File: config.mk
export PLATFORM = ihp-sg13g2
export DESIGN_NAME = motor_cmd_dispatcher
export DESIGN_NICKNAME = d
export VERILOG_FILES = /design/src/rtl/motor_cmd_dispatcher.sv
export SDC_FILE = /design/constraint.sdc
export NUM_CORES = 1
export LEC_CHECK = 0
export BUFFER_PORTS_ARGS = -buffer_cell sg13g2_buf_2
export CAP_MARGIN = 20
export CORE_ASPECT_RATIO = 1.1
export CORE_MARGIN = 30
export CORE_UTILIZATION = 59
export CTS_CLUSTER_SIZE = 6
export DETAILED_ROUTE_END_ITERATION = 8
export PLACE_DENSITY_LB_ADDON = 0.08
export REMOVE_ABC_BUFFERS = 1
export SLEW_MARGIN = 30
export SYNTH_ARGS = -nofsm -noshare
export SYNTH_HDL_FRONTEND = slang
export SYNTH_SLANG_ARGS = --single-unit
File: constraint.sdc
create_clock -name CLK_SE_AR -period 16.8 [get_ports CLK_SE_AR]
set_input_delay 2.52 -clock CLK_SE_AR [delete_from_list [all_inputs] [get_ports CLK_SE_AR]]
set_output_delay 2.52 -clock CLK_SE_AR [all_outputs]
set_load 0.03 [all_outputs]
File: src/rtl/motor_cmd_dispatcher.sv
// motor_cmd_dispatcher
//   Turns the UART byte stream into per-channel motor commands and paces
//   status reports back to the host.
//   A packet is 5 bytes: byte0[3:0] = channel, bytes1..4 = 32-bit word W
//   (LSB first). divider = W[18:4], steps = {1'b0, W[31:19]}.
//   Each channel owns one slot; a slot stays pending until its motor
//   raises activeMode, which takes the command.
// Ports
//   CLK_SE_AR   system clock (24 MHz)
//   rst         asynchronous active-high reset
//   rx_valid    1-cycle strobe, rx_data holds a received byte
//   rx_data     received byte
//   mr_active   activeMode from each motor channel
//   mr_divider  per-channel divider, ch c at [15c+14:15c]
//   mr_steps    per-channel stepsToGo, ch c at [14c+13:14c]
//   pending     slot holds a command the motor has not taken yet
//   tx_start    1-cycle start strobe to the transmitter
//   tx_data     status byte, valid with tx_start
//   tx_busy     transmitter busy
//   err_overrun 1-cycle pulse: packet dropped, slot still pending
//   err_badch   1-cycle pulse: packet dropped, channel out of range
module motor_cmd_dispatcher #(
  parameter int NUM_CH      = 10,
  parameter int TIMEOUT_CYC = 2400,
  parameter int STATUS_GAP  = 8191
) (
  input  logic                 CLK_SE_AR,
  input  logic                 rst,
  input  logic                 rx_valid,
  input  logic [7:0]           rx_data,
  input  logic [NUM_CH-1:0]    mr_active,
  output logic [NUM_CH*15-1:0] mr_divider,
  output logic [NUM_CH*14-1:0] mr_steps,
  output logic [NUM_CH-1:0]    pending,
  output logic                 tx_start,
  output logic [7:0]           tx_data,
  input  logic                 tx_busy,
  output logic                 err_overrun,
  output logic                 err_badch
);

  localparam int TO_W  = $clog2(TIMEOUT_CYC + 1);
  localparam int GAP_W = $clog2(STATUS_GAP + 1);

  typedef enum logic [2:0] {RX_IDLE, RX_B1, RX_B2, RX_B3, RX_B4} rx_state_t;
  typedef enum logic {S_IDLE, S_WAIT} st_state_t;

  rx_state_t rx_state, rx_next;
  st_state_t st_state, st_next;

  logic [3:0]             ch_q;
  logic [7:0]             b1_q, b2_q, b3_q;
  logic [TO_W-1:0]        idle_cnt;
  logic                   timeout;
  logic                   commit;
  logic                   ch_ok;
  logic                   hit_pending;
  logic [NUM_CH-1:0]      load;
  logic [NUM_CH-1:0]      act_prev;
  logic [NUM_CH-1:0]      rise;
  logic [31:0]            word;
  logic [14:0]            new_div;
  logic [13:0]            new_steps;
  logic [NUM_CH-1:0][14:0] div_q;
  logic [NUM_CH-1:0][13:0] steps_q;

  logic                   part;
  logic [GAP_W-1:0]       gap_cnt;
  logic                   issue;
  logic [9:0]             pend_ext;
  logic [4:0]             status_bits;

  assign mr_divider = div_q;
  assign mr_steps   = steps_q;

  // ---- Receive: packet assembly FSM ----
  // Idle-cycle timeout fires on the edge the counter would reach TIMEOUT_CYC.
  always_comb begin
    timeout = (rx_state != RX_IDLE) && !rx_valid &&
              (idle_cnt == TO_W'(TIMEOUT_CYC - 1));
    commit  = rx_valid && (rx_state == RX_B4);
    rx_next = rx_state;
    case (rx_state)
      RX_IDLE: if (rx_valid) rx_next = RX_B1;
      RX_B1:   if (rx_valid) rx_next = RX_B2; else if (timeout) rx_next = RX_IDLE;
      RX_B2:   if (rx_valid) rx_next = RX_B3; else if (timeout) rx_next = RX_IDLE;
      RX_B3:   if (rx_valid) rx_next = RX_B4; else if (timeout) rx_next = RX_IDLE;
      RX_B4:   if (rx_valid || timeout) rx_next = RX_IDLE;
      default: rx_next = RX_IDLE;
    endcase
  end

  always_ff @(posedge CLK_SE_AR or posedge rst) begin
    if (rst) begin
      rx_state <= RX_IDLE;
      idle_cnt <= '0;
    end else begin
      rx_state <= rx_next;
      if (rx_state == RX_IDLE || rx_valid || timeout)
        idle_cnt <= '0;
      else
        idle_cnt <= idle_cnt + 1'b1;
    end
  end

  // Byte buffers carry data only; their content is meaningless outside a packet.
  always_ff @(posedge CLK_SE_AR) begin
    if (rx_valid) begin
      case (rx_state)
        RX_IDLE: ch_q <= rx_data[3:0];
        RX_B1:   b1_q <= rx_data;
        RX_B2:   b2_q <= rx_data;
        RX_B3:   b3_q <= rx_data;
        default: ;
      endcase
    end
  end

  // ---- Commit decision (cycle of the 5th byte) ----
  // A take edge in the same cycle frees the slot before the commit is judged.
  always_comb begin
    word        = {rx_data, b3_q, b2_q, b1_q};
    new_div     = word[18:4];
    new_steps   = {1'b0, word[31:19]};
    rise        = mr_active & ~act_prev;
    ch_ok       = int'(ch_q) < NUM_CH;
    hit_pending = 1'b0;
    load        = '0;
    for (int c = 0; c < NUM_CH; c++) begin
      if (commit && ch_ok && int'(ch_q) == c) begin
        if (pending[c] && !rise[c]) hit_pending = 1'b1;
        else                        load[c]     = 1'b1;
      end
    end
  end

  // ---- Slot registers and take detect ----
  always_ff @(posedge CLK_SE_AR or posedge rst) begin
    if (rst) begin
      div_q       <= '0;
      steps_q     <= '0;
      pending     <= '0;
      act_prev    <= '0;
      err_overrun <= 1'b0;
      err_badch   <= 1'b0;
    end else begin
      for (int c = 0; c < NUM_CH; c++) begin
        if (load[c]) begin
          div_q[c]   <= new_div;
          steps_q[c] <= new_steps;
        end else if (rise[c]) begin
          steps_q[c] <= '0;
        end
      end
      pending     <= (pending & ~rise) | load;
      act_prev    <= mr_active;
      err_overrun <= hit_pending;
      err_badch   <= commit && !ch_ok;
    end
  end

  // ---- Status reporter ----
  // Outputs are registered so reset forces tx_start low with no glitch.
  always_comb begin
    pend_ext              = '0;
    pend_ext[NUM_CH-1:0]  = pending;
    status_bits           = part ? pend_ext[9:5] : pend_ext[4:0];
    issue                 = 1'b0;
    st_next               = st_state;
    case (st_state)
      S_IDLE: if ((pending != {NUM_CH{1'b1}}) && !tx_busy) begin
        issue   = 1'b1;
        st_next = S_WAIT;
      end
      S_WAIT: if (gap_cnt <= GAP_W'(1)) st_next = S_IDLE;
      default: st_next = S_IDLE;
    endcase
  end

  // Gap loads STATUS_GAP on a start and returns to idle as it hits 0,
  // so consecutive starts are STATUS_GAP+1 cycles apart.
  always_ff @(posedge CLK_SE_AR or posedge rst) begin
    if (rst) begin
      st_state <= S_IDLE;
      tx_start <= 1'b0;
      tx_data  <= '0;
      part     <= 1'b0;
      gap_cnt  <= '0;
    end else begin
      st_state <= st_next;
      tx_start <= issue;
      if (issue) begin
        tx_data <= {part, 2'b00, status_bits};
        part    <= ~part;
        gap_cnt <= GAP_W'(STATUS_GAP);
      end else if (st_state == S_WAIT && gap_cnt != '0) begin
        gap_cnt <= gap_cnt - 1'b1;
      end
    end
  end

endmodule

File: ihp-sg13g2_excerpts/config.mk
# Some lines of ihp-sg13g2/config.mk
# The design's config.mk overrides what is set with ?=.
export DONT_USE_CELLS += \
sg13g2_lgcp_1 \
sg13g2_sighold \
sg13g2_slgcp_1 \
sg13g2_dfrbp_2
export IO_PLACER_V ?= Metal2
export IO_PLACER_H ?= Metal3
export MIN_ROUTING_LAYER    ?= Metal2
export MAX_ROUTING_LAYER    ?= Metal5
File: ihp-sg13g2_excerpts/tech.lef
# Some lines of ihp-sg13g2/lef/sg13g2_tech.lef
LAYER Metal2
  TYPE ROUTING ;
  DIRECTION VERTICAL ;
  PITCH 0.48 ;
  WIDTH 0.20 ;
END Metal2
LAYER Metal3
  TYPE ROUTING ;
  DIRECTION HORIZONTAL ;
  PITCH 0.42 ;
  WIDTH 0.20 ;
END Metal3
LAYER Metal4
  TYPE ROUTING ;
  DIRECTION VERTICAL ;
  PITCH 0.48 ;
  WIDTH 0.20 ;
END Metal4
LAYER Metal5
  TYPE ROUTING ;
  DIRECTION HORIZONTAL ;
  PITCH 0.42 ;
  WIDTH 0.20 ;
END Metal5
# Some lines of ihp-sg13g2/lef/sg13g2_stdcell.lef
SITE CoreSite
  CLASS CORE ;
  SIZE 0.48 BY 3.78 ;
END CoreSite
File: ihp-sg13g2_excerpts/setRC.tcl
# Some lines of ihp-sg13g2/setRC.tcl
# Resistance in kohm and capacitance in pF, per um of wire. Final timing uses extracted values instead.
set_layer_rc -layer Metal2 -resistance 2.53519E-03 -capacitance 1.69121E-04
set_layer_rc -layer Metal3 -resistance 1.54329E-03 -capacitance 1.82832E-04
set_layer_rc -layer Metal4 -resistance 6.31424E-04 -capacitance 1.66454E-04
set_layer_rc -layer Metal5 -resistance 6.84051E-04 -capacitance 8.57431E-05
set_wire_rc -signal -resistance 2.07259E-03 -capacitance 1.73072E-04
set_wire_rc -clock -resistance 2.48603E-03 -capacitance 1.44812E-04
File: ihp-sg13g2_excerpts/cells.lib
/* Parts of the Liberty data used for synthesis and timing (excerpt, values as in the source). It
   holds, for a selection of cell families, the type with the most instances after synthesis of the
   first run. Some cells of the worst setup path after layout of the first run are included. Some of
   that path's arcs have their delay table, with only the index points near the path's slews and
   loads. Of an arc's conditions, only those that set its delay on the path are kept. Everything
   else is left out. */
/* ihp-sg13g2/lib/sg13g2_stdcell_typ_1p20V_25C.lib */
library (sg13g2_stdcell_typ_1p20V_25C) {
  delay_model : table_lookup;
  capacitive_load_unit (1,pf);
  leakage_power_unit : "1pW";
  time_unit : "1ns";
  voltage_unit : "1V";
  input_threshold_pct_fall : 50;
  input_threshold_pct_rise : 50;
  nom_temperature : 25;
  nom_voltage : 1.2;
  output_threshold_pct_fall : 50;
  output_threshold_pct_rise : 50;
  slew_lower_threshold_pct_fall : 20;
  slew_lower_threshold_pct_rise : 20;
  slew_upper_threshold_pct_fall : 80;
  slew_upper_threshold_pct_rise : 80;
  operating_conditions (sg13g2_stdcell_typ_1p20V_25C) {
    process : 1;
    temperature : 25;
    voltage : 1.2;
  }
  lu_table_template (TIMING_DELAY_7x7ds1) {
    variable_1 : input_net_transition;
    variable_2 : total_output_net_capacitance;
  }
  cell (sg13g2_buf_1) {
    area : 7.2576;
    cell_leakage_power : 110.317;
    pin (X) {
      direction : "output";
      function : "A";
      timing () {
        related_pin : "A";
        timing_sense : positive_unate;
        timing_type : combinational;
        cell_fall (TIMING_DELAY_7x7ds1) {
          index_1 ("0.0186, 0.0966, 0.174, 0.3294, 0.6408");
          index_2 ("0.0234, 0.039, 0.0648, 0.108");
          values ( \
            "0.107891, 0.142774, 0.200168, 0.296146", \
            "0.142136, 0.177085, 0.234525, 0.330515", \
            "0.163464, 0.198522, 0.256115, 0.352066", \
            "0.194589, 0.229552, 0.287209, 0.383192", \
            "0.237272, 0.27227, 0.32979, 0.425438" \
          );
        }
      }
    }
    pin (A) {
      direction : "input";
      capacitance : 0.00226339;
    }
  }
  cell (sg13g2_buf_2) {
    area : 9.072;
    pin (X) {
      direction : "output";
      function : "A";
      timing () {
        related_pin : "A";
        timing_sense : positive_unate;
        timing_type : combinational;
        cell_rise (TIMING_DELAY_7x7ds1) {
          index_1 ("0.0186, 0.0966");
          index_2 ("0.001, 0.0468");
          values ( \
            "0.0560683, 0.126202", \
            "0.0935084, 0.164723" \
          );
        }
      }
    }
    pin (A) {
      direction : "input";
      capacitance : 0.00261926;
    }
  }
  cell (sg13g2_dfrbpq_1) {
    area : 48.9888;
    cell_leakage_power : 510.516;
    pin (Q) {
      direction : "output";
      function : "IQ";
    }
    pin (CLK) {
      direction : "input";
      capacitance : 0.00276968;
    }
    pin (D) {
      direction : "input";
      capacitance : 0.00141962;
    }
    pin (RESET_B) {
      direction : "input";
      capacitance : 0.00508666;
    }
    ff (IQ,IQN) {
      clear : "RESET_B'";
      clocked_on : "CLK";
      next_state : "D";
    }
  }
  cell (sg13g2_mux2_1) {
    area : 18.144;
    cell_leakage_power : 246.339;
    pin (X) {
      direction : "output";
      function : "(!S*A0)+(S*A1)";
      timing () {
        related_pin : "S";
        timing_sense : negative_unate;
        timing_type : combinational;
        when : "(A0 * !A1)";
        cell_rise (TIMING_DELAY_7x7ds1) {
          index_1 ("0.0966, 0.174");
          index_2 ("0.001, 0.0234");
          values ( \
            "0.148863, 0.218209", \
            "0.169573, 0.238893" \
          );
        }
      }
    }
    pin (A0) {
      direction : "input";
      capacitance : 0.00278055;
    }
    pin (A1) {
      direction : "input";
      capacitance : 0.00288461;
    }
    pin (S) {
      direction : "input";
      capacitance : 0.00505031;
    }
  }
  cell (sg13g2_nand2_1) {
    area : 7.2576;
    cell_leakage_power : 81.2456;
    pin (Y) {
      direction : "output";
      function : "!(A*B)";
    }
    pin (A) {
      direction : "input";
      capacitance : 0.00288593;
    }
    pin (B) {
      direction : "input";
      capacitance : 0.00297812;
    }
  }
  cell (sg13g2_nand2_2) {
    area : 10.8864;
    pin (Y) {
      direction : "output";
      function : "!(A*B)";
      timing () {
        related_pin : "B";
        timing_sense : negative_unate;
        timing_type : combinational;
        cell_fall (TIMING_DELAY_7x7ds1) {
          index_1 ("0.0186, 0.0966, 0.174");
          index_2 ("0.001, 0.0468, 0.078");
          values ( \
            "0.0335398, 0.133185, 0.199677", \
            "0.0573555, 0.170153, 0.237361", \
            "0.0707263, 0.201703, 0.271956" \
          );
        }
      }
    }
    pin (A) {
      direction : "input";
      capacitance : 0.00559162;
    }
    pin (B) {
      direction : "input";
      capacitance : 0.00571313;
    }
  }
  cell (sg13g2_nand3_1) {
    area : 9.072;
    pin (Y) {
      direction : "output";
      function : "!(A*B*C)";
      timing () {
        related_pin : "A";
        timing_sense : negative_unate;
        timing_type : combinational;
        cell_fall (TIMING_DELAY_7x7ds1) {
          index_1 ("0.0966, 0.174, 0.3294, 0.6408");
          index_2 ("0.0234, 0.039, 0.0648");
          values ( \
            "0.217081, 0.310674, 0.464647", \
            "0.252329, 0.347774, 0.502035", \
            "0.311207, 0.416124, 0.575859", \
            "0.401689, 0.527262, 0.708536" \
          );
        }
      }
    }
    pin (A) {
      direction : "input";
      capacitance : 0.00287977;
    }
    pin (B) {
      direction : "input";
      capacitance : 0.00300949;
    }
    pin (C) {
      direction : "input";
      capacitance : 0.00297917;
    }
  }
  cell (sg13g2_nor4_2) {
    area : 21.7728;
    pin (Y) {
      direction : "output";
      function : "!(A+B+C+D)";
      timing () {
        related_pin : "D";
        timing_sense : negative_unate;
        timing_type : combinational;
        cell_rise (TIMING_DELAY_7x7ds1) {
          index_1 ("0.0966, 0.174");
          index_2 ("0.001, 0.0468, 0.078");
          values ( \
            "0.0865372, 0.365531, 0.550956", \
            "0.10441, 0.392836, 0.578081" \
          );
        }
      }
    }
    pin (A) {
      direction : "input";
      capacitance : 0.00575888;
    }
    pin (B) {
      direction : "input";
      capacitance : 0.00571716;
    }
    pin (C) {
      direction : "input";
      capacitance : 0.00567206;
    }
    pin (D) {
      direction : "input";
      capacitance : 0.00553397;
    }
  }
  cell (sg13g2_o21ai_1) {
    area : 9.072;
    cell_leakage_power : 126.64;
    pin (Y) {
      direction : "output";
      function : "!((A1+A2)*B1)";
    }
    pin (A1) {
      direction : "input";
      capacitance : 0.00337155;
    }
    pin (A2) {
      direction : "input";
      capacitance : 0.0033406;
    }
    pin (B1) {
      direction : "input";
      capacitance : 0.00320963;
    }
  }
}
Use of the excerpt's cells after synthesis of the first run

Cells by type:

| cell type        | number | total area (µm²) |
|---|---|---|
| dfrbpq_1         | 363    | 17782.9 |
| nand2_1          | 175    | 1270.1 |
| mux2_1           | 167    | 3030.0 |
| o21ai_1          | 162    | 1469.7 |
| nand3_1          | 80     | 725.8 |
| buf_1            | 70     | 508.0 |
| buf_2            | 9      | 81.6 |
| nor4_2           | 3      | 65.3 |
| nand2_2          | 1      | 10.9 |
| other types (25) | 195    | 2349.5 |
| all cells        | 1225   | 27293.9 |

Slew, load and delay along the final worst setup path of the first run

Extracted parasitics: loads include the wires, and delays are computed at the effective capacitance, not at the whole load.

Path type: input -> register
Input arrival: 2.5200 ns

Arc by arc:

| cell type | pins   | transitions  | wire delay to the input (ns) | input transition (ns) | fanout | load capacitance (pF) | cell delay (ns) | arrival at the output (ns) |
|---|---|---|---|---|---|---|---|---|
| buf_2     | A -> X | rise -> rise | 0.0002                       | 0.0004                | 6      | 0.0274                | 0.0874          | 2.6075 |
| nand2_2   | B -> Y | rise -> fall | 0.0005                       | 0.0647                | 4      | 0.0261                | 0.1063          | 2.7144 |
| nor4_2    | D -> Y | fall -> rise | 0.0003                       | 0.1061                | 6      | 0.0315                | 0.2748          | 2.9895 |
| nand3_1   | A -> Y | rise -> fall | 0.0005                       | 0.3141                | 6      | 0.0547                | 0.5054          | 3.4954 |
| buf_1     | A -> X | fall -> fall | 0.0005                       | 0.4806                | 8      | 0.0782                | 0.3365          | 3.8324 |
| buf_1     | A -> X | fall -> fall | 0.0028                       | 0.2467                | 8      | 0.0327                | 0.1988          | 4.0340 |
| buf_1     | A -> X | fall -> fall | 0.0003                       | 0.1086                | 8      | 0.0365                | 0.1744          | 4.2087 |
| mux2_1    | S -> X | fall -> rise | 0.0008                       | 0.1188                | 1      | 0.0019                | 0.1576          | 4.3670 |

Arrival time: 4.3670 ns
Required time: 17.0728 ns
Path slack: 12.7058 ns

==> results.txt, run 1 <==
----------------------------------------------------
[Status]
  Result of the run ... finished, violations left
  Violations in the final reports ... max-fanout violations

[Yosys]
  Sequential share of the synthesized area ... between 60 and 70%
  Synth Area per Inst ... 22.3 sq um
  Area of the mapped netlist ... 27300 sq um
  Instance count of the mapped netlist ... 1225
  Cell variety after synth ... 34
  Number of warnings reported in the yosys synthesis log ... 1
  Register bit count reported by yosys ... between 300 and 400

[STA]
  Minimum clock period after layout ... between 4000 and 5000 ps
  Portion of the clock cycle consumed by the worst path in the final layout ... 24.4%
  Achievable clock frequency ... 244 MHz
  Unrepaired setup endpoints after global routing ... no
  Post-route worst hold slack ... roughly 280 ps
  Final Setup Violations ... 0
  Clock skew after layout ... 5.98 ps
  Final setup TNS ... 0 ps
  Worst-Margin Slew ... about 770 ps
  Pins over their fanout limit ... 1
  Count of endpoints failing hold in the final timing report ... 0
  Slew Viols, Final ... 0
  Max-slew headroom ... 69.4%

[Setup path]
  Destination of the critical timing path ... mr_divider[15]
  Reg-to-Reg Start ... rx_state[0]
  Crit path max fanout ... 8
  Path depth of the worst reg2reg path ... 7
  WP data arrival ... roughly 4400 ps
  Crit end category ... register
  Path type of the worst setup path ... input pin to register
  Minimum setup slack among reg-to-reg paths ... 14570 ps
  Kind of start point of the critical path ... input pin
  First element of the critical path ... rx_valid
  Crit path required time ... 17070 ps
  End of the worst register-to-register path ... mr_divider[15]

[Global route]
  Wire length of the first global-routing pass ... 93900 microns
  Maximum number of pins on one net before global-route repair ... 17
  Antenna violations before repair ... 0
  Via count of the first global-routing pass ... ~11000
  Gr usage total ... around 11%
  Final global-route overflow total ... 0

[Layout]
  Multi-input combinational cell area ... roughly 7900 sq um
  Fillers ... 1866
  Number of antenna repair diodes ... 0
  Post-route cell area ... 33700 sq um
  Sequential cell area ... between 15000 and 20000 sq um
  Synthesis-to-finish area growth ... 23.6%
  Proportion of layout cells with a drive suffix above 1 ... 24.0%
  Number of nets in the final layout ... around 1700

[Route]
  Detailed Routing Iterations Pass 1 ... 5
  Detailed Route Iter0 Violations ... a little under 700
  Detail-routed net length per standard cell ... roughly 39 microns
  Total wire length after detailed routing ... ~66000 microns
  # DRC ... 0
  Total via count after detailed routing ... 10800
  Number of nets with antenna violations after detailed routing ... 0
  DR vias/cell ... 6.41

[Clocking]
  Longest Clk Path Bufs ... 3
  Gates resized, CTS repair ... 0
  Hold bufs inserted after CTS ... 0
  Inserted Clock Buffers ... 78
  Clk Tree Root Cell ... buf_8
  Level count of the clock H-tree ... 4
  Post-CTS setup buffers ... 0
  TritonCTS clock tree ... built
  # clock sinks ... 363
  Insertion delay of the later-clocked pin in the worst-skew pair ... 390 ps
  Clock slew at the register clock pins of the worst setup and hold paths ... roughly 20 ps

[Placement]
  Count of input and output buffers ... between 300 and 400
  Sum of net half-perimeters after detailed placement ... around 52000 microns
  Last weighted congestion value of the routability-driven placer ... 0.583
  Instance area after placement ... 30100 sq um

[Pwr]
  Static leakage ... approximately 1000 nW
  IR Drop Worst-Case VDD ... between 0.003 and 0.004 V
  Total design power ... 2.64 mW
  Power Density ... 78.2 nW/um^2

[Floorplan]
  Height of the die ... 286 microns
  DIE AREA ... ~76000 sq um
  Placement Rows ... 59
  Boundary Pins ... between 300 and 400
  Die Wd ... 265 microns
  Initial standard-cell utilization of the core ... 59.9%
  Well Taps ... 0
  Core Area ... between 40000 and 50000 sq um

[Run]
  Max-cap violation count ... 0

[Min path]
  Kind of path behind the tightest hold check ... register to register

----------------------------------------------------
[placed cells by master, fill, tap and decap left out, types with 4 or more instances in the layout]
cell / synthesis / layout
mux2_1: 167 / 167
o21ai_1: 162 / 162
nand2b_1: 23 / 23
or2_1: 5 / 5
a21oi_1: 13 / 13
nor2b_1: 10 / 10
tiehi: 1 / 24
buf_16: 2 / 80
nor2_1: 23 / 23
xnor2_1: 5 / 5
nand2_1: 175 / 175
nor4_1: 4 / 4
and3_1: 4 / 4
xor2_1: 8 / 8
nand3_1: 80 / 80
tielo: 1 / 12
nor3_1: 7 / 7
nand4_1: 7 / 7
buf_1: 70 / 155
buf_2: 9 / 320
dfrbpq_1: 363 / 363
inv_1: 23 / 23
[worst max-delay path, stage by stage]
cell and delay (ps):
buf_2 90, nand2_2 110, nor4_2 270, nand3_1 510, buf_1 340, buf_1 200, buf_1 170, mux2_1 160
[per-stage QoR]
stage,util [%],setup WS [ps],instances
finish,74.0,12710,1691
global placement,65.9,12390,1609
detailed placement,65.9,12340,1609
floorplan,-,8360,1134
CTS,74.0,12760,1691
global route,74.0,12600,1691
[Yosys cell counts (all sizes together)]
master    n  share of area, %
xor2      8              0.43
nor2     23              0.61
nand3b    2             0.093
inv      23              0.46
and3      4              0.19
nand3    80               2.7
xnor2     5              0.27
nand4     7              0.28
nor2b    10              0.33
mux4      2              0.28
a22oi     3              0.12
tielo     1             0.027
a21oi    13              0.43
and2      3              0.10
and4      1             0.053
tiehi     1             0.027
nor4      7              0.40
buf     125               5.6
dfrbpq  363                65
nor3      7              0.23
a21o      1             0.047
nand2b   23              0.76
mux2    167                11
nand2   176               4.7
or4       1             0.053
or2       5              0.17
or3       2             0.093
o21ai   162               5.4
[how the worst min path moves through the flow]
stage | endpoint | slack [ps] | cells after the start | start
4_1_cts | tx_data[0] | 280 | 2 | tx_data[0]
2_1_floorplan | gap_cnt[5] | 280 | 2 | gap_cnt[5]
5_1_grt | tx_data[0] | 290 | 2 | tx_data[0]
3_5_place_dp | tx_data[0] | 280 | 2 | tx_data[0]
3_3_place_gp | tx_data[0] | 270 | 2 | tx_data[0]
6_report | tx_data[0] | 280 | 2 | tx_data[0]
[registers in the layout, summed over array words and instances, names as in the netlist]
name and cells:
part 1, st_state 1, gap_cnt 13, tx_start 1
mr_steps 130, ch_q 4, b3_q 8, err_overrun 1
idle_cnt 12, act_prev 10, rx_state 3, b2_q 8
b1_q 4, pending 10, tx_data 6, err_badch 1
mr_divider 150
[logic make-up (layout without fill, tap and decap cells)]
logic type	after synthesis	in the layout	share of synthesized area, %
buffers and inverters	148	580	6.02
multiplexers	169	169	11.4
XOR/XNOR	13	13	0.691
AO/OA/AOI/OAI	179	179	5.98
flip-flops	363	363	65.2
other	2	36	0.0532
AND/OR/NAND/NOR	351	351	10.7
[report_power, final]
part / internal, mW / switching (mW)
Clock: 0.699 / 0.289
Sequential: 1.31 / 0.0560
Combinational: 0.101 / 0.179
[layer usage]
layer | track usage [%] | vias to the layer above | routed length, microns
Metal2 | 26.3 | 5249 | 32400
Metal4 | 0.565 | 3 | 2400
Metal5 | 0 | - | 4
Metal3 | 18.9 | 259 | 31300
Metal1 | - | 5335 | -
[layout make-up]
class                           instances  share of cell area [%]
Multi-Input combinational cell        712                    23.3
Clock buffer                           82                    10.9
Inverter                               23                   0.371
Tie cell                               36                   0.775
Sequential cell                       363                    52.7
Timing Repair Buffer                  475                    11.9
Note: power is estimated with default switching activity, not from simulation.
==> run 2, diff against run 1 <==
Settings changed: CORE_UTILIZATION 59 to 49.
Clock period 16.8 ns to 3.5 ns, I/O delays scaled along.
==> run 2 against run 1 <==
  * The run still ends with max-fanout violations unresolved
  * Final area rose by 0.13%
  * Die area up 16%
  * Routed wire length increased by 4.5%
  * Sequential power increased to 4.8 times the previous value
  * Sequential cell count is the same
  * Critical path depth fell by 1
  * Core utilization shrank 13 points
  * Register-to-register slack lost 13000 ps
  * Worst setup slack got worse by 11000 ps
  * Highest routed layer unchanged
  * First-iteration DRC count decreased by 25%
  * Non-clock buffer count rose by 4
==> results.txt, run 2 (synthesized netlist as in run 1, its figures left out) <==
----------------------------------------------------
[STA]
  Portion of the clock cycle consumed by the worst path in the final layout ... 57.7%
  Achievable clock frequency ... ~500 MHz
  Final Setup Violations ... 0 (unchanged)
  Post-route worst hold slack ... 223 ps (was 277 ps)
  Clock skew after layout ... 20.2 ps (was 5.98 ps)
  Max-slew headroom ... 67.4% (was 69.4%)
  Unrepaired setup endpoints after global routing ... no (unchanged)
  Count of endpoints failing hold in the final timing report ... 0 (unchanged)
  Worst-Margin Slew ... 816 ps (was 766 ps)
  Slew Viols, Final ... 0 (unchanged)
  Minimum clock period after layout ... between 2000 and 2500 ps
  Pins over their fanout limit ... 1 (unchanged)

[Clocking]
  Gates resized, CTS repair ... 0 (unchanged)
  Hold bufs inserted after CTS ... 0 (unchanged)
  TritonCTS clock tree ... built (unchanged)
  # clock sinks ... 363 (unchanged)
  Post-CTS setup buffers ... 0 (unchanged)
  Longest Clk Path Bufs ... 3 (unchanged)
  Insertion delay of the later-clocked pin in the worst-skew pair ... 400 ps (was 390 ps)
  Clk Tree Root Cell ... buf_8 (unchanged)
  Level count of the clock H-tree ... 4 (unchanged)
  Clock slew at the register clock pins of the worst setup and hold paths ... 20 ps (about the same)
  Inserted Clock Buffers ... 78 (unchanged)

[Layout]
  Most frequent standard cell in the layout excluding fill and tap cells ... dfrbpq_1 (unchanged)
  Largest register FFs ... 150 (unchanged)
  Fin util ... 61.2% (was 74.0%)
  Most frequent cells in the layout ... dfrbpq_1, buf_2, nand2_1 (unchanged)
  Post-route cell area ... 33800 sq um (was 33700 sq um)
  Number of nets in the final layout ... 1715 (was 1711)
  Number of antenna repair diodes ... 0 (unchanged)
  Synthesis-to-finish area growth ... 23.7% (was 23.6%)
  Proportion of layout cells with a drive suffix above 1 ... 24.1% (was 24.0%)

[Setup path]
  End of the worst register-to-register path ... mr_steps[26] (was mr_divider[15])
  Crit path max fanout ... 8 (unchanged)
  Top cell family by delay on the critical path ... simple AND/OR/NAND/NOR gates (unchanged)
  Total stage count of the critical path ... 7 (was 8)
  Crit path required time ... 3750 ps (was 17070 ps)
  Critical path, cell by cell ... or2_1 -> nor4_2 -> nand3_1 -> buf_1 -> buf_1 -> nand3_1 -> o21ai_1 (was buf_2 -> nand2_2 -> nor4_2 -> nand3_1 -> buf_1 -> buf_1 -> buf_1 -> mux2_1)
  Buffers & Inverters on Critical Path ... 2 (was 4)
  Reg-to-Reg Start ... rx_state[0] (unchanged)
  Crit end category ... register (unchanged)
  Kind of start point of the critical path ... register (was input pin)
  Path depth of the worst reg2reg path ... 7 (unchanged)
  Minimum setup slack among reg-to-reg paths ... 1480 ps (was 14570 ps)
  WP data arrival ... 2270 ps (was 4370 ps)
  Path type of the worst setup path ... register to register (was input pin to register)
  Max stage delay cell, worst path ... nand3_1 (unchanged)
  Max stage delay on crit path ... 450 ps (was 510 ps)

[Floorplan]
  Height of the die ... 308 microns (was 286 microns)
  Well Taps ... 0 (unchanged)
  Die Wd ... 285 microns (was 265 microns)
  Placement Rows ... 65 (was 59)
  Core Area ... 55200 sq um (was 45600 sq um)
  Boundary Pins ... 333 (unchanged)
  Initial standard-cell utilization of the core ... 49.5% (was 59.9%)
  DIE AREA ... 87700 sq um (was 75700 sq um)

[Route]
  Wire length on Metal4 ... 1510 microns (was 2400 microns)
  Number of nets with antenna violations after detailed routing ... 0 (unchanged)
  Detailed Route Iter0 Violations ... 506 (was 678)
  Detailed Routing Iterations Pass 1 ... 5 (unchanged)
  DR vias/cell ... 6.36 (was 6.41)
  Total wire length after detailed routing ... 69100 microns (was 66100 microns)
  Metal2 WL ... 35100 microns (was 32400 microns)
  Total via count after detailed routing ... 10800 (about the same)
  # DRC ... 0 (unchanged)
  Metal3 routed wirelength ... 32400 microns (was 31300 microns)
  Detail-routed net length per standard cell ... 40.7 microns (was 39.1 microns)

[Run]
  Max-cap violation count ... 0 (unchanged)

[Global route]
  Wire length of the first global-routing pass ... 96800 microns (was 93900 microns)
  Antenna violations before repair ... 0 (unchanged)
  Gr usage total ... 10.1% (was 11.2%)
  Maximum number of pins on one net before global-route repair ... 17 (unchanged)
  Final global-route overflow total ... 0 (unchanged)
  Via count of the first global-routing pass ... 11200 (was 11300)

[Min path]
  Kind of path behind the tightest hold check ... input pin to register (was register to register)
  Cell depth of the worst min-delay path ... 1 (was 2)
  Hold path start ... mr_active[2] (was tx_data[0])
  Hold endpoint ... act_prev[2] (was tx_data[0])

[Pwr]
  Power Density ... 376 nW/um^2 (was 78.2 nW/um^2)
  Static leakage ... 1610 nW (was 1020 nW)
  Total design power ... 12.7 mW (was 2.64 mW)
  IR Drop Worst-Case VDD ... 0.00556 V (was 0.00346 V)

[Placement]
  Count of input and output buffers ... 320 (unchanged)
  Sum of net half-perimeters after detailed placement ... 54900 microns (was 51900 microns)
  Instance area after placement ... 30100 sq um (about the same)
  Last weighted congestion value of the routability-driven placer ... 0.572 (was 0.583)

[Status]
  Violations in the final reports ... max-fanout violations (unchanged)
  Result of the run ... finished, violations left (unchanged)

----------------------------------------------------
-- run 2: changes by cell type in the layout (fill, tap and decap cells not counted) --
cell,delta
buf_4,+2
buf_2,+1
buf_1,+1
-- run 2: how the worst max path moves through the flow --
stage,slack [ps],startpoint,to
after global routing,1380,rx_state[0],mr_steps[18]
final,1480,rx_state[0],mr_steps[26]
after CTS,1500,rx_state[0],mr_divider[16]
after global placement,1270,rx_valid,mr_divider[16]
after detailed placement,1240,rx_valid,mr_divider[25]
after floorplan,-2940,rst,act_prev[0]
-- run 2: metrics by stage --
stage	setup WS, ps	instances	TNS [ps]
floorplan	-2940	1134	-997720
global placement	1270	1613	0
detailed placement	1240	1613	0
CTS	1500	1695	0
global route	1380	1695	0
finish	1480	1695	0
-- run 2: layout make-up --
| class | instances | area, sq um |
|---|---|---|
| Multi-Input combinational cell | 712 | 7850 |
| Clock buffer | 82 | 3680 |
| Tie cell | 36 | 261 |
| Timing Repair Buffer | 479 | 4070 |
| Inverter | 23 | 125 |
| Fill cell | 2685 | 21400 |
| Sequential cell | 363 | 17800 |
-- run 2: metal layers --
metal / vias up / part of all wire [%] / global-route usage [%]
Metal1: 5344 / - / -
Metal2: 5235 / 51 / 24.0
Metal3: 194 / 47 / 17.0
Metal4: 7 / 2.2 / 0.00490
Metal5: - / 0.078 / 0
-- run 2: power breakdown --
| group | switching [mW] | internal [mW] |
|---|---|---|
| Clock | 1.41 | 3.35 |
| Sequential | 0.275 | 6.30 |
| Combinational | 0.869 | 0.487 |
==> run 3, diff against run 2 <==
Settings changed: ABC_AREA set to 1.
Clock period 3.5 ns to 1.6 ns, I/O delays scaled along.
==> run 3 against run 2 <==
  * The flow still finishes with violations (max-fanout violations)
  * Critical path depth is 1 higher
  * Total power is 110% higher
  * Routed wire length is 2.1% higher
  * Final area is 2.7% higher
  * Clock skew is 12 ps lower
  * Critical path type unchanged
  * Largest cell class unchanged
  * Largest power group unchanged
==> results.txt, run 3 <==
----------------------------------------------------
[Route]
  Detail-routed net length per standard cell ... 35.1 microns (was 40.7 microns)
  Number of nets with antenna violations after detailed routing ... 0 (unchanged)
  # DRC ... 0 (unchanged)
  DR vias/cell ... 6.05 (was 6.36)
  Total via count after detailed routing ... 12200 (was 10800)
  Detailed Routing Iterations Pass 1 ... 4 (was 5)
  Detailed Route Iter0 Violations ... 682 (was 506)
  Total wire length after detailed routing ... 70500 microns (was 69100 microns)

[Placement]
  Sum of net half-perimeters after detailed placement ... 55600 microns (was 54900 microns)
  Instance area after placement ... 30800 sq um (was 30100 sq um)
  Placed cell count ... 1911 (was 1613)
  Count of input and output buffers ... 320 (unchanged)
  Last weighted congestion value of the routability-driven placer ... 0.572 (unchanged)

[Layout]
  Most frequent cells in the layout ... dfrbpq_1, buf_2, o21ai_1 (was dfrbpq_1, buf_2, nand2_1)
  Fillers ... 2628 (was 2685)
  Most frequent standard cell in the layout excluding fill and tap cells ... dfrbpq_1 (unchanged)
  Filler-free cell count of the finished design ... 2009 (was 1695)
  Post-route cell area ... 34700 sq um (was 33800 sq um)
  Number of nets in the final layout ... 2029 (was 1715)
  Sequential cell area ... 17800 sq um (unchanged)
  Largest register FFs ... 150 (unchanged)
  Number of antenna repair diodes ... 0 (unchanged)
  Synthesis-to-finish area growth ... 28.7% (was 23.7%)
  Proportion of layout cells with a drive suffix above 1 ... 24.4% (was 24.1%)
  Multi-input combinational cell area ... 7290 sq um (was 7850 sq um)

[Floorplan]
  Boundary Pins ... 333 (unchanged)
  Core Area ... 54000 sq um (was 55200 sq um)
  Height of the die ... 306 microns (was 308 microns)
  DIE AREA ... 86700 sq um (was 87700 sq um)
  Die Wd ... 284 microns (was 285 microns)
  Initial standard-cell utilization of the core ... 49.9% (was 49.5%)
  Placement Rows ... 64 (was 65)
  Well Taps ... 0 (unchanged)

[STA]
  Post-route worst hold slack ... 190 ps (was 223 ps)
  Count of endpoints failing hold in the final timing report ... 0 (unchanged)
  Pins over their fanout limit ... 1 (unchanged)
  Slew Viols, Final ... 0 (unchanged)
  Minimum clock period after layout ... 1500 ps (was 2020 ps)
  Final Setup Violations ... 0 (unchanged)
  Max-slew headroom ... 86.3% (was 67.4%)
  Clock skew after layout ... 7.83 ps (was 20.2 ps)
  Unrepaired setup endpoints after global routing ... no (unchanged)
  Worst-Margin Slew ... 345 ps (was 816 ps)
  Final setup TNS ... 0 ps (unchanged)
  Achievable clock frequency ... 665 MHz (was 495 MHz)
  Portion of the clock cycle consumed by the worst path in the final layout ... 94.0% (was 57.7%)

[Global route]
  Via count of the first global-routing pass ... 12500 (was 11200)
  Antenna violations before repair ... 0 (unchanged)
  Maximum number of pins on one net before global-route repair ... 17 (unchanged)
  Final global-route overflow total ... 0 (unchanged)
  Wire length of the first global-routing pass ... 101000 microns (was 96800 microns)
  Gr usage total ... 10.4% (was 10.1%)

[Setup path]
  Max stage delay on crit path ... 210 ps (was 450 ps)
  Kind of start point of the critical path ... register (unchanged)
  Path type of the worst setup path ... register to register (unchanged)
  Crit end category ... register (unchanged)
  WP data arrival ... 1760 ps (was 2270 ps)
  Minimum setup slack among reg-to-reg paths ... 100 ps (was 1480 ps)
  Crit path required time ... 1850 ps (was 3750 ps)
  Critical path, cell by cell ... nor3_2 -> nand2_2 -> nor4_2 -> nand3_1 -> buf_4 -> buf_2 -> buf_1 -> o21ai_1 (was or2_1 -> nor4_2 -> nand3_1 -> buf_1 -> buf_1 -> nand3_1 -> o21ai_1)
  Top cell family by delay on the critical path ... simple AND/OR/NAND/NOR gates (unchanged)
  Buffers & Inverters on Critical Path ... 3 (was 2)
  Max stage delay cell, worst path ... dfrbpq_1 (was nand3_1)
  Crit path max fanout ... 7 (was 8)

[Clocking]
  Inserted Clock Buffers ... 78 (unchanged)
  TritonCTS clock tree ... built (unchanged)
  Clock slew at the register clock pins of the worst setup and hold paths ... 20 ps (about the same)
  Level count of the clock H-tree ... 4 (unchanged)
  Longest Clk Path Bufs ... 3 (unchanged)
  Insertion delay of the later-clocked pin in the worst-skew pair ... 390 ps (was 400 ps)
  # clock sinks ... 363 (unchanged)
  Clk Tree Root Cell ... buf_8 (unchanged)

[Pwr]
  Net Switching ... 5.32 mW (was 2.55 mW)
  Power Density ... 775 nW/um^2 (was 376 nW/um^2)
  Total design power ... 26.9 mW (was 12.7 mW)
  Flop pwr share ... 51.7% (was 51.8%)
  Combinational Power Share ... 9.5% (was 10.7%)
  Fraction of power spent switching nets ... 19.8% (was 20.1%)
  Static leakage ... 1470 nW (was 1610 nW)
  IR Drop Worst-Case VDD ... 0.0167 V (was 0.00556 V)
  Cell internal pwr ... 21.6 mW (was 10.1 mW)
  Clock share of power ... 38.8% (was 37.5%)

[Yosys]
  Cell variety after synth ... 31 (was 34)
  Number of warnings reported in the yosys synthesis log ... 1 (unchanged)
  Instance count of the mapped netlist ... 1443 (was 1225)
  Largest cells by area after synthesis ... dfrbpq_1, o21ai_1, nand2_1, nand3_1, inv_1 (was dfrbpq_1, mux2_1, o21ai_1, nand2_1, nand3_1)
  Synth Area per Inst ... 18.7 sq um (was 22.3 sq um)
  Most frequently used flop master after synthesis ... dfrbpq_1 (unchanged)
  Area of the mapped netlist ... 26900 sq um (was 27300 sq um)
  Library cell with the highest instance count after synthesis ... dfrbpq_1 (unchanged)
  Leading area contributor after synthesis ... dfrbpq_1 (unchanged)
  Cell types with the highest counts after synthesis ... dfrbpq_1, o21ai_1, nand2_1, nand3_1, inv_1 (was dfrbpq_1, nand2_1, mux2_1, o21ai_1, nand3_1)
  Sequential share of the synthesized area ... 66.0% (was 65.2%)
  Yosys top cell area share ... 66.0% (was 65.2%)
  Register bit count reported by yosys ... 363 (unchanged)

[Status]
  Result of the run ... finished, violations left (unchanged)
  Violations in the final reports ... max-fanout violations (unchanged)

[Run]
  Max-cap violation count ... 0 (unchanged)

[Min path]
  Kind of path behind the tightest hold check ... input pin to register (unchanged)

----------------------------------------------------
[run 3: cell count changes in the layout (fill, tap and decap cells not counted), moves of 14 or more]
| cell | delta |
|---|---|
| mux2_1 | -167 |
| o21ai_1 | +160 |
| nand2_1 | +125 |
| inv_1 | +87 |
| nand3_1 | +32 |
| buf_2 | +31 |
| buf_1 | +14 |
[run 3: cell families after synthesis]
logic type             Yosys count  share of synthesized area [%]
AO/OA/AOI/OAI                  334                           11.3
XOR/XNOR                         4                          0.216
buffers and inverters          225                           6.87
flip-flops                     363                           66.0
other                            2                         0.0539
AND/OR/NAND/NOR                515                           15.5
[run 3: repair_timing]
item	in CTS	in global routing
setup buffers	1	5
hold buffers	10	0
pin swaps	1	3
gates resized for setup	0	7
setup endpoints to repair	20	59
hold endpoints to repair	10	0
[run 3: metrics by stage]
stage | util (%) | setup WS (ps)
after detailed placement | 57.0 | -92.3
after CTS | 64.1 | 31.0
final | 64.2 | 96.3
after floorplan | - | -4560
after global routing | 64.2 | 2.85
after global placement | 56.9 | -26.2
[run 3: worst paths after layout]
kind / cells past startpoint / to / from
min in group asynchronous: 4 / mr_divider[6] / rst
hold reg to reg: 1 / idle_cnt[0] / idle_cnt[0]
setup reg to reg: 8 / mr_divider[125] / rx_state[1]
hold / removal: 4 / err_badch / rx_valid
setup / recovery: 8 / mr_divider[125] / rx_state[1]
max in group asynchronous: 6 / mr_divider[137] / rst
[run 3: per-layer routing]
metal	routed length [microns]	vias to the layer above	share of wire, %	global-route usage (%)
Metal5	0	-	0	0
Metal4	1440	0	2.0	0.113
Metal3	33300	218	47	17.5
Metal2	35800	5815	51	24.8
Metal1	-	6121	-	-
[run 3: final cells by class]
class | instances | share of cell area [%]
Clock buffer | 82 | 10.6
Inverter | 121 | 1.97
Multi-Input combinational cell | 853 | 21.0
Sequential cell | 363 | 51.3
Tie cell | 36 | 0.754
Timing Repair Buffer | 554 | 14.4
[run 3: power groups by stage]
| stage | logic [mW] | registers [mW] | clock network [mW] |
|---|---|---|---|
| after floorplan | 0.969 | 14.5 | 0 |
| after global placement | 2.53 | 13.9 | 0 |
| after detailed placement | 2.56 | 14.0 | 0 |
| after CTS | 2.59 | 13.9 | 10.5 |
| after global routing | 2.82 | 14.0 | 10.8 |
| final | 2.56 | 13.9 | 10.4 |
[run 3: worst min-delay path, stage by stage]
cell and delay, ps:
buf_2 80, nand2_2 70, buf_1 80, nor2b_1 60
